--- src/rtl/im_arbiter.sv ---
// Shares the single-port instruction/dictionary RAM between the CPU fetch port and the host loader.
// The CPU has fixed priority, the loader has a starvation guard, and protected code-region writes are rejected.
module im_arbiter #(
  parameter int ADDR_W       = 12,
  parameter int DATA_W       = 16,
  parameter int CODE_TOP     = 2048,
  parameter int STARVE_LIMIT = 8
) (
  input  logic              clk,
  input  logic              reset,
  input  logic              cpu_req,
  input  logic [15:0]       cpu_addr,
  output logic              cpu_gnt,
  output logic              cpu_stall,
  output logic [DATA_W-1:0] cpu_rdata,
  output logic              cpu_valid,
  input  logic              ld_req,
  input  logic              ld_we,
  input  logic [ADDR_W-1:0] ld_addr,
  input  logic [DATA_W-1:0] ld_wdata,
  input  logic              code_wp,
  output logic              ld_gnt,
  output logic [DATA_W-1:0] ld_rdata,
  output logic              ld_valid,
  output logic              ld_err,
  output logic              mem_en,
  output logic              mem_we,
  output logic [ADDR_W-1:0] mem_addr,
  output logic [DATA_W-1:0] mem_wdata,
  input  logic [DATA_W-1:0] mem_rdata
);

  localparam int                CNT_W      = $clog2(STARVE_LIMIT + 1);
  localparam logic [CNT_W-1:0]  LIMIT      = CNT_W'(STARVE_LIMIT);
  localparam logic [CNT_W-1:0]  CNT_ONE    = CNT_W'(1);
  localparam logic [ADDR_W:0]   CODE_TOP_W = (ADDR_W + 1)'(CODE_TOP);

  typedef enum logic {OWN_CPU = 1'b0, OWN_LD = 1'b1} owner_t;

  logic [CNT_W-1:0]  r_starve_cnt;
  owner_t            r_owner;
  logic              r_rd_pend;
  logic              r_ld_err;
  logic [DATA_W-1:0] r_cpu_rdata;
  logic [DATA_W-1:0] r_ld_rdata;

  logic w_starved;
  logic w_ld_win;
  logic w_cpu_win;
  logic w_protected;
  logic w_ld_reject;
  logic w_unused;

  // PC byte offset and bits above the RAM window carry no RAM address information.
  assign w_unused = ^{cpu_addr[15:ADDR_W+1], cpu_addr[0]};

  // Arbitration decision for the current slot.
  always_comb begin
    w_starved   = (r_starve_cnt == LIMIT);
    w_ld_win    = ld_req & (~cpu_req | w_starved);
    w_cpu_win   = cpu_req & ~w_ld_win;
    w_protected = code_wp & ({1'b0, ld_addr} < CODE_TOP_W);
    w_ld_reject = w_ld_win & ld_we & w_protected;
  end

  // Grants and RAM command; a rejected write consumes the slot but leaves the RAM idle.
  always_comb begin
    cpu_gnt   = ~reset & w_cpu_win;
    ld_gnt    = ~reset & w_ld_win;
    cpu_stall = cpu_req & ~cpu_gnt;
    mem_en    = ~reset & (w_cpu_win | (w_ld_win & ~w_ld_reject));
    mem_we    = ~reset & w_ld_win & ld_we & ~w_ld_reject;
    mem_wdata = ld_wdata;
    if (w_ld_win) begin
      mem_addr = ld_addr;
    end else begin
      mem_addr = cpu_addr[ADDR_W:1];
    end
  end

  // Response routing uses the owner/op captured at issue, never the current grant.
  always_comb begin
    cpu_valid = ~reset & r_rd_pend & (r_owner == OWN_CPU);
    ld_valid  = ~reset & r_rd_pend & (r_owner == OWN_LD);
    ld_err    = ~reset & r_ld_err;
    if (cpu_valid) begin
      cpu_rdata = mem_rdata;
    end else begin
      cpu_rdata = r_cpu_rdata;
    end
    if (ld_valid) begin
      ld_rdata = mem_rdata;
    end else begin
      ld_rdata = r_ld_rdata;
    end
  end

  // Starvation counter, issue tags and held read data.
  always_ff @(posedge clk) begin
    if (reset) begin
      r_starve_cnt <= '0;
      r_owner      <= OWN_CPU;
      r_rd_pend    <= 1'b0;
      r_ld_err     <= 1'b0;
      r_cpu_rdata  <= '0;
      r_ld_rdata   <= '0;
    end else begin
      if (~ld_req | w_ld_win) begin
        r_starve_cnt <= '0;
      end else if (~w_starved) begin
        r_starve_cnt <= r_starve_cnt + CNT_ONE;
      end else begin
        r_starve_cnt <= r_starve_cnt;
      end

      if (mem_en) begin
        r_owner <= w_ld_win ? OWN_LD : OWN_CPU;
      end else begin
        r_owner <= r_owner;
      end

      r_rd_pend <= mem_en & ~mem_we;
      r_ld_err  <= w_ld_reject;

      if (cpu_valid) begin
        r_cpu_rdata <= mem_rdata;
      end else begin
        r_cpu_rdata <= r_cpu_rdata;
      end
      if (ld_valid) begin
        r_ld_rdata <= mem_rdata;
      end else begin
        r_ld_rdata <= r_ld_rdata;
      end
    end
  end

endmodule
--- config.mk ---
export PLATFORM = ihp-sg13g2
export DESIGN_NAME = im_arbiter
export DESIGN_NICKNAME = d
export VERILOG_FILES = /design/src/rtl/im_arbiter.sv
export SDC_FILE = /design/constraint.sdc
export NUM_CORES = 1
export LEC_CHECK = 0
export ABC_AREA = 1
export BUFFER_PORTS_ARGS = -buffer_cell sg13g2_buf_2
export CORE_ASPECT_RATIO = 0.8
export CORE_MARGIN = 20
export CORE_UTILIZATION = 30
export CTS_BUF_LIST = sg13g2_buf_4 sg13g2_buf_8
export DETAILED_ROUTE_END_ITERATION = 12
export PLACE_DENSITY = 0.59
export SYNTH_ARGS = -nofsm -noshare
export SYNTH_HDL_FRONTEND = slang
export SYNTH_SLANG_ARGS = --single-unit
--- constraint.sdc ---
create_clock -name clk -period 0.8 [get_ports clk]
set_input_delay 0.04 -clock clk [delete_from_list [all_inputs] [get_ports clk]]
set_output_delay 0.04 -clock clk [all_outputs]
set_load 0.02 [all_outputs]
-- Word-level counts from Yosys, hierarchy flattened
Index checks and enable logic that the tools add are counted.
- add/sub/neg operators: 1
- magnitude comparators: 1
- eq/ne operators: 1
- multiplexer cells: 4
- bitwise operators: 28
- reduce and logical (&&, ||, !) cells: 1
- operators by type and width (kind ; number):
    $mux 16 ; 2
    $and 1x1->1 ; 17
    $lt 12x12->1 const B ; 1
    $mux 12 ; 1
    $not 1->1 ; 8
    $add 4x1->4 const B ; 1
    $eq 4x4->1 const B ; 1
    $or 1x1->1 ; 3
    $reduce_or 2->1 ; 1
    $mux 1 ; 1
- register bits after elaboration: 39
- output and inout bits: 68
- logic and storage cells: 42

-- Longest topological paths before layout
Gate-level depths: netlist (run 1).
- word-level depth: 10
- gate-level depth with buffers: 8
- gate-level depth less buffers: 8

-- Least setup slack after synthesis (run 1)
No wires, ideal clock.
- path kind: reg-to-output
- start point: register r_starve_cnt[0]
- end point: output port cpu_stall
- data arrival time: 0.792 ns
- path slack: -0.032 ns
- stages on the path, launching flop included: 8
- cell sequence: dfrbpq_1 -> nor2_2 -> nand2_2 -> nand2_2 -> nand2_2 -> nand2_1 -> inv_1 -> nor2_1
- word-level cells in the longest chain between the ends: 8
- RTL lines (element ; line ; RTL):
    start, declared ; 40 ; logic [CNT_W-1:0] r_starve_cnt;
    start signal, assigned ; 111 ; r_starve_cnt <= r_starve_cnt + CNT_ONE;
    start signal, assigned ; 113 ; r_starve_cnt <= r_starve_cnt;
    $eq 4x4->1 ; 59 ; w_starved = (r_starve_cnt == LIMIT);
    $or 1x1->1 ; 60 ; w_ld_win = ld_req & (~cpu_req | w_starved);
    $and 1x1->1 ; 60 ;
    $not 1->1 ; 61 ; w_cpu_win = cpu_req & ~w_ld_win;
    $and 1x1->1 ; 61 ;
    $and 1x1->1 ; 68 ; cpu_gnt = ~reset & w_cpu_win;
    named net cpu_gnt ; 13 ; output logic cpu_gnt,
    $not 1->1 ; 70 ; cpu_stall = cpu_req & ~cpu_gnt;
    $and 1x1->1 ; 70 ;
    end, declared ; 14 ; output logic cpu_stall,
The timed path passes the listed nets, and every way through them passes these cells.

-- Final worst setup path (run 1)
- start point: register r_rd_pend
- end point: output port ld_rdata[4]
- word-level cells in the longest chain between the ends: 3
- RTL lines (element ; line ; RTL):
    start, declared ; 42 ; logic r_rd_pend;
    start signal, assigned ; 122 ; r_rd_pend <= mem_en & ~mem_we;
    $and 1x1->1 (2 in series) ; 84 ; ld_valid = ~reset & r_rd_pend & (r_owner == OWN_LD);
    $mux 16 ; - ;
    end, declared ; 23 ; output logic [DATA_W-1:0] ld_rdata,
Every way passes these cells.

==> impl_metrics.csv, run 1 <==
group,metric,value,unit
critical_path,cp_max_fo,7,
sta,setup_violations,86,
synth,synth_area_leader_cell,"dfrbpq_1",
sta,hold_violations,0,
global_route,grt_usage,5.28,%
die,ios,134,
final_layout,nFillCells,799,
final_layout,fin_nets,526,
synth,yosysSeqAreaShare,45.4,%
sta,fin_crit,1130,ps
clock_tree,clockRootBuffer,"buf_4",
flow_run,max_cap_viol_count,0,
clock_tree,clock_latency,230,ps
final_layout,mostFrequentLayoutCells,"74 x buf_2, 60 x nor2_2, 55 x buf_8",
clock_tree,ctsHtreeMaxLevel,3,
sta,hold_slack,60.8,ps
placed_design,gp_congestion,0.497,
synth,yosysUniqueCellTypes,20,
global_route,grt_pass1_vias,2146,
die,taps,0,
drt,drt.antenna.violating_nets,0,
global_route,antenna_found_initial,0,
critical_path,path_common_cell,"buf_8",
placed_design,portBuffers,97,
critical_path,crit_slowest_cell,"dfrbpq_1",
synth,synthCells,267,
sta,rsz0062_at_grt,"yes",
clock_tree,cts_buffer_depth,2,
sta,drv_fanout,0,
drt,first_iter_violations,63,
synth,ys_ff_latch,39,
global_route,grt_pass1_wl,14500,um
final_layout,layout.cells.non_filler,459,
drt,drc_errors,0,
placed_design,pre_cts_slack,-89.4,ps
synth,syn_avg_cell_area,15.8,um^2
drt,dr.pass1.iters,4,
clock_tree,cts.sinks,39,
sta,maxSlewViolCount,0,
drt,wl_metal4,85,um
die,die_h,146,um
final_layout,final_common_cell,"buf_2",
critical_path,cp_data_arrival_time,1090,ps
synth,synth_warnings,1,
synth,synth.area.top_cells,"dfrbpq_1 45%, nor2_2 14%, a21oi_2 11%, inv_1 7.5%, mux2_1 4.7%",
sta,finClkSkew,4.99,ps
critical_path,path_delay_family,"buffers and inverters",
clock_tree,cts_buffers,9,
critical_path,cpPeakStageDelay,180,ps
die,fp.coreArea,13500,um^2
critical_path,cp_cell_sequence,"nor2b_2 > nand2_2 > buf_8 > buf_8 > nor2_2 > a21oi_2 > inv_2 > buf_8",
final_layout,diodes,0,
sta,worstMarginPinSlew,247,ps
die,initial_utilization,31.2,%
global_route,grt_max_degree,9,
final_layout,utilization,50.8,%
hold_path,hold_class,"in2reg",
power_and_ir_drop,powerDensity,627,nW/um^2
critical_path,startpoint_type,"register",
drt,drt-metal2-wl,6010,um
clock_tree,cts_tree,"built",
placed_design,dp_hpwl,7470,um
sta,fin_crit_sh,141,%
drt,wl_per_cell,21.3,um
placed_design,dp_cells,413,
synth,syn_area,4210,um^2
final_layout,layout-drive-gt1-share,62.3,%
critical_path,path_buf_inv,4,
global_route,overflow,0,
sta,relSlewSlack,90.1,%
critical_path,cp-end-kind,"output pin",
power_and_ir_drop,power.leakage,474,nW
final_layout,area_delta_synth_final,62.6,%
final_layout,final_area,6840,um^2
placed_design,dpl_cell_area,5430,um^2
drt,routed_wl,9790,um
critical_path,crit_type,"reg2out",
power_and_ir_drop,total_power,4.29,mW
sta,worst_slack,-328,ps
die,die-area,25200,um^2
drt,vias,2056,
power_and_ir_drop,peakVddDrop,0.00824,V
sta,setup_tns,-18790,ps
critical_path,required,760,ps
run_status,status,"complete, but fails checks",
drt,viasPerCell,4.48,
run_status,violations,"negative setup slack",
synth,netlist.area_leader.share,45.4,%
sta,max_freq,0.887,GHz
clock_tree,clkTransAtPathRegs,40,ps
die,die-width,172,um
die,rows,27,
drt,wl_metal3,3700,um
[worst reg2reg max path: stages, from the launching register on]
cell and delay (ps):
dfrbpq_1 180, nor2b_2 130, nand2_2 120, buf_8 120
buf_16 80, nor2_2 60, a21oi_2 40, buf_2 90
nor2_2 40
[where the power goes]
group	internal [mW]	total, mW	switching, mW
combinational	0.388	0.723	0.334
sequential	2.68	2.69	0.0109
clock	0.416	0.873	0.457
total	3.49	4.29	0.802
[worst paths after layout]
check | to | startpoint | slack, ps | depth (start not counted)
min reg2reg | r_ld_rdata[1] | r_ld_rdata[1] | 320 | 2
max | ld_rdata[4] | r_rd_pend | -330 | 8
min | r_rd_pend | ld_we | 60 | 4
max reg2reg | r_ld_rdata[9] | r_rd_pend | -180 | 8
[routing by layer]
| metal | part of all wire (%) | GRT usage [%] |
|---|---|---|
| Metal2 | 61 | 14.0 |
| Metal3 | 38 | 7.76 |
| Metal4 | 0.87 | 0.0534 |
| Metal5 | 0 | 0 |
[state kept, by name, summed over array words and instances, names as in the netlist]
| register | cells |
|---|---|
| r_starve_cnt | 4 |
| r_ld_rdata | 16 |
| r_owner | 1 |
| r_rd_pend | 1 |
| r_cpu_rdata | 16 |
| r_ld_err | 1 |
[cells by family (layout without fill, tap and decap cells)]
family,count (synthesis),after routing,share of synthesized area [%]
and+or+nand+nor,95,95,21.9
AOI/OAI and AO/OA,34,34,11.5
DFF,39,39,45.4
xor gates and xnor gates,1,1,0.345
other,1,39,0.172
muxes,11,11,4.74
buffers and inverters,86,240,16.0
[synthesized netlist by cell type]
| cell type | n |
|---|---|
| nand2_2 | 5 |
| nor2b_1 | 2 |
| a21oi_1 | 1 |
| dfrbpq_1 | 39 |
| nor2_2 | 54 |
| nor2_1 | 19 |
| mux2_1 | 11 |
| nand3_1 | 3 |
| buf_8 | 7 |
| buf_1 | 19 |
| nand2_1 | 9 |
| o21ai_1 | 1 |
| buf_16 | 1 |
| nor2b_2 | 1 |
| nor3_1 | 2 |
| tiehi | 1 |
| inv_2 | 1 |
| xnor2_1 | 1 |
| inv_1 | 58 |
| a21oi_2 | 32 |
[final cells by class]
type	instances	area (um^2)	share of cell area, %
repair buffers	171	2460	35.9
flip-flops and latches	39	1910	27.9
multi-input cells	141	1660	24.3
inverters	59	392	5.73
tie cells	39	283	4.14
clock buffers	9	131	1.91
clock inverters	1	5.44	0.0796
[timing repair]
action                                  CTS  global route
setup buffers                            43            14
cloned                                    0             0
endpoints found under the setup margin   82            90
pin swaps                                23             9
resized for setup                        96            35
hold buffers                              1             0
endpoints found under the hold margin     1             0
Note: power is estimated with default switching activity, not from simulation.
==> run 2: changes to the inputs <==
Settings changed: PLACE_DENSITY 0.59 to 0.57.
Clock period 0.8 ns to 1.4 ns, I/O delays scaled along.
==> run 2 against run 1 <==
- the run now ends clean
- non-clock buffer count decreased by 58
- setup slack gained 450 ps
- sequential share of layout area up 8.2 points
- register-to-register slack improved by 570 ps
- count of clock-buffer cells in the layout is the same
- global-route usage decreased by 0.56 points
- combinational power shrank 63%
- sequential cell count is the same
- core utilization down 11 points
- die area stayed put
- design area shrank 23%
- largest power group unchanged
==> impl_metrics.csv, run 2 (synthesis results as in run 1) <==
group,metric,value,unit
critical_path,cp_data_arrival_time,1210,ps
clock_tree,cts_hold_buf,0,
drt,viasPerCell,4.35,
critical_path,cpPeakStageDelay,180,ps
critical_path,crit_slowest_cell,"dfrbpq_1",
die,die-area,25200,um^2
drt,vias,1746,
critical_path,cp_cell_sequence,"nor2b_2 > nand2_2 > buf_4 > buf_2 > nor2_2 > a21oi_2 > inv_1 > buf_2",
drt,routed_wl,8460,um
die,taps,0,
final_layout,diodes,0,
placed_design,dp_hpwl,7080,um
hold_path,hold_class,"in2reg",
clock_tree,clockRootBuffer,"buf_4",
power_and_ir_drop,peakVddDrop,0.00318,V
sta,worstMarginPinSlew,249,ps
clock_tree,ctsHtreeMaxLevel,3,
die,fp.coreArea,13500,um^2
die,initial_utilization,31.2,%
die,die-width,172,um
clock_tree,clock_latency,230,ps
flow_run,max_cap_viol_count,0,
drt,first_iter_violations,38,
critical_path,path_buf_inv,4,
clock_tree,clkTransAtPathRegs,40,ps
final_layout,layout-drive-gt1-share,51.6,%
clock_tree,cts_tree,"built",
final_layout,area_delta_synth_final,25.8,%
critical_path,cp_max_fo,8,
final_layout,final_common_cell,"buf_2",
critical_path,cp-end-kind,"output pin",
drt,drt.antenna.violating_nets,0,
clock_tree,cts.sinks,39,
power_and_ir_drop,powerDensity,434,nW/um^2
power_and_ir_drop,power.leakage,527,nW
placed_design,gp_congestion,0.500,
sta,rsz0062_at_grt,"no",
die,rows,27,
drt,wl_per_cell,21.1,um
clock_tree,cts_setup_buffers,0,
global_route,grt_max_degree,9,
critical_path,startpoint_type,"register",
global_route,overflow,0,
drt,dr.pass1.iters,4,
critical_path,path_delay_family,"buffers and inverters",
final_layout,mostFrequentLayoutCells,"103 x buf_2, 59 x inv_1, 54 x nor2_2",
placed_design,pre_cts_slack,311,ps
global_route,antenna_found_initial,0,
drt,drc_errors,0,
sta,finClkSkew,3.78,ps
final_layout,reg.largest.list,"r_cpu_rdata (16), r_ld_rdata (16), r_starve_cnt (4)",
sta,hold_violations,0,
critical_path,rrSetupSlack,390,ps
power_and_ir_drop,total_power,2.30,mW
placed_design,portBuffers,97,
sta,drv_fanout,0,
sta,setup_violations,0,
clock_tree,cts_buffer_depth,2,
sta,fin_crit,1280,ps
critical_path,required,1330,ps
critical_path,path_common_cell,"buf_2",
clock_tree,cts_buffers,9,
sta,max_freq,0.784,GHz
sta,maxSlewViolCount,0,
sta,setup_tns,0,ps
final_layout,fin_nets,468,
sta,fin_crit_sh,91.1,%
run_status,status,"finished, final reports clean",
sta,worst_slack,125,ps
global_route,grt_pass1_vias,1962,
sta,relSlewSlack,90.1,%
die,die_h,146,um
critical_path,crit_type,"reg2out",
die,ios,134,
global_route,grt_pass1_wl,12800,um
global_route,grt_usage,4.73,%
## run 2: cell types whose count changed in the layout (fill, tap and decap cells not counted), sizes merged
cell,change
buf,-57
dlygate4sd3,-1
## run 2: area by class of cell
type,instances,area (um^2)
fillers,914,8180
flip-flops and latches,39,1910
multi-input cells,141,1620
repair buffers,113,1020
inverters,59,323
tie cells,39,283
clock buffers,9,131
clock inverters,1,5.44
## run 2: report_power, final
| group | total (mW) | switching (mW) | internal (mW) |
|---|---|---|---|
| registers | 1.54 | 0.00606 | 1.53 |
| clock network | 0.490 | 0.252 | 0.237 |
| logic | 0.269 | 0.157 | 0.112 |
| total | 2.30 | 0.415 | 1.88 |
## run 2: path summary, 6_finish.rpt
path,start,endpoint,cells after the start
worst max register to register,r_rd_pend,r_cpu_rdata[6],7
worst min-delay path,code_wp,r_ld_err,3
worst min register to register,r_starve_cnt[0],r_starve_cnt[0],1
worst max-delay path,r_rd_pend,cpu_rdata[6],8
## run 2: routing by layer
metal   wire length, um  up-vias  part of all wire (%)  GRT usage, %
Metal1                -     1035                     -             -
Metal2             5090      705                    60          12.2
Metal3             3360        6                    40          7.20
Metal4               11        0                  0.13        0.0534
Metal5                0        -                     0             0
## run 2: stage by stage
stage,cell area (um^2),utilization [%],hold slack [ps],instances
global placement,5150,38.2,140,391
global route,5290,39.3,16.1,401
floorplan,4480,-,185,305
detailed placement,5150,38.2,140,391
finish,5290,39.3,36.3,401
CTS,5280,39.2,23.4,401
## run 2: what timing repair did
item,in CTS,in global routing
hold endpoints to repair,0,0
setup endpoints to repair,0,9
gates resized for setup,0,5
## run 2: worst min-delay path: cells and delay by family
family	cells	cell delay [ps]
buffers and inverters	1	60
and+or+nand+nor	2	110
==> run 3: changes to the inputs <==
Settings changed: CORE_MARGIN 20 to 22.
==> run 3 against run 2 <==
- register-to-register slack is essentially flat
- worst hold slack gained 1.1 ps
- core utilization grew 0.30 points
- sequential power is essentially flat
- fmax grew 1.7%
- clock power shrank 0.8%
- critical path type unchanged
==> impl_metrics.csv, run 3 (synthesis results as in run 1) <==
group,metric,value,unit
run_status,status,"finished, final reports clean",
final_layout,final_common_cell,"buf_2",
clock_tree,clkTransAtPathRegs,40,ps
critical_path,crit_type,"reg2out",
sta,worstMarginPinSlew,234,ps
global_route,overflow,0,
sta,maxSlewViolCount,0,
final_layout,mostFrequentLayoutCells,"100 x buf_2, 59 x inv_1, 54 x nor2_2",
die,initial_utilization,31.2,%
sta,relSlewSlack,90.7,%
power_and_ir_drop,powerDensity,431,nW/um^2
critical_path,cpPeakStageDelay,170,ps
drt,first_iter_violations,47,
die,ios,134,
drt,dr.pass1.iters,4,
final_layout,diodes,0,
global_route,grt_usage,4.72,%
drt,vias,1814,
die,die_h,150,um
die,taps,0,
sta,rsz0062_at_grt,"no",
drt,wl_metal3,3560,um
die,fp.coreArea,13500,um^2
die,die-area,26400,um^2
final_layout,layout-drive-gt1-share,51.0,%
placed_design,dp_hpwl,7430,um
global_route,antenna_found_initial,0,
clock_tree,cts.sinks,39,
critical_path,cp_max_fo,8,
sta,max_freq,0.797,GHz
drt,drc_errors,0,
drt,viasPerCell,4.49,
critical_path,cp-end-kind,"output pin",
sta,setup_violations,0,
sta,fin_crit,1250,ps
sta,finClkSkew,2.44,ps
sta,hold_violations,0,
die,die-width,176,um
drt,drt.antenna.violating_nets,0,
critical_path,startpoint_type,"register",
critical_path,path_common_cell,"buf_4",
power_and_ir_drop,power.leakage,529,nW
clock_tree,cts_buffer_depth,2,
global_route,grt_pass1_vias,2103,
critical_path,path_buf_inv,4,
critical_path,cp_data_arrival_time,1180,ps
drt,routed_wl,8710,um
placed_design,gp_congestion,0.515,
critical_path,required,1330,ps
sta,setup_tns,0,ps
final_layout,reg.largest.list,"r_cpu_rdata (16), r_ld_rdata (16), r_starve_cnt (4)",
drt,drt-metal2-wl,5080,um
critical_path,crit_slowest_cell,"dfrbpq_1",
critical_path,cp_cell_sequence,"nor2b_2 > nand2_2 > buf_4 > buf_4 > nor2_1 > a21oi_2 > inv_1 > buf_2",
placed_design,portBuffers,97,
clock_tree,clock_latency,230,ps
global_route,grt_pass1_wl,13500,um
placed_design,pre_cts_slack,336,ps
critical_path,path_delay_family,"buffers and inverters",
clock_tree,cts_buffers,9,
die,rows,27,
drt,wl_per_cell,21.6,um
sta,drv_fanout,0,
clock_tree,cts_setup_buffers,0,
clock_tree,ctsHtreeMaxLevel,3,
global_route,grt_max_degree,9,
sta,worst_slack,146,ps
clock_tree,cts_tree,"built",
clock_tree,clockRootBuffer,"buf_4",
final_layout,area_delta_synth_final,26.7,%
power_and_ir_drop,peakVddDrop,0.00538,V
drt,wl_metal4,66,um
sta,fin_crit_sh,89.6,%
flow_run,max_cap_viol_count,0,
final_layout,fin_nets,471,
hold_path,hold_class,"in2reg",
run 3: cell count changes in the layout (fill, tap and decap cells not counted), sizes merged:
| cell | delta |
|---|---|
| buf | +2 |
| dlygate4sd3 | +1 |
run 3: power by group:
part / internal [mW] / switching, mW
clock network: 0.238 / 0.248
logic: 0.112 / 0.159
registers: 1.53 / 0.00613
total: 1.88 / 0.414
run 3: layout make-up:
type / count / area (um^2)
Fill cell: 897 / 8140
Sequential cell: 39 / 1910
Multi-Input combinational cell: 141 / 1620
Timing Repair Buffer: 116 / 1060
Inverter: 59 / 323
Tie cell: 39 / 283
Clock buffer: 9 / 131
Clock inverter: 1 / 5.44
run 3: per-stage QoR:
step                util, %  cell area (um^2)  total power [mW]  std cells  hold WS (ps)
global route           39.6              5330              2.40        404          33.3
floorplan                 -              4480              1.75        305           185
finish                 39.6              5330              2.30        404          37.4
global placement       38.4              5170              1.83        393           140
CTS                    39.5              5330              2.33        404          22.6
detailed placement     38.4              5170              1.83        393           140
run 3: routing by layer:
layer   GRT usage, %  part of all wire [%]
Metal2          12.2                    58
Metal3          7.31                    41
Metal4        0.0352                  0.76
Metal5             0                     0
run 3: worst paths after layout:
| kind | startpoint | cells after the start | endpoint | slack [ps] |
|---|---|---|---|---|
| worst max-delay path | r_rd_pend | 8 | ld_rdata[0] | 150 |
| worst max register to register | r_rd_pend | 7 | r_ld_rdata[0] | 390 |
| worst min register to register | r_starve_cnt[0] | 1 | r_starve_cnt[0] | 280 |
| worst min-delay path | code_wp | 3 | r_ld_err | 40 |
run 3: worst register-to-register path: cells and delay by family (launching register included):
family / cells / stage delay [ps]
AO/OA/AOI/OAI: 1 / 50
buffers and inverters: 2 / 250
AND/OR/NAND/NOR: 4 / 420
flip-flops: 1 / 170
run 3: repair_timing:
action                                 CTS  global route
setup endpoints to repair                0             3
hold buffers                             1             0
endpoints found under the hold margin    1             0
gates resized for setup                  0             3
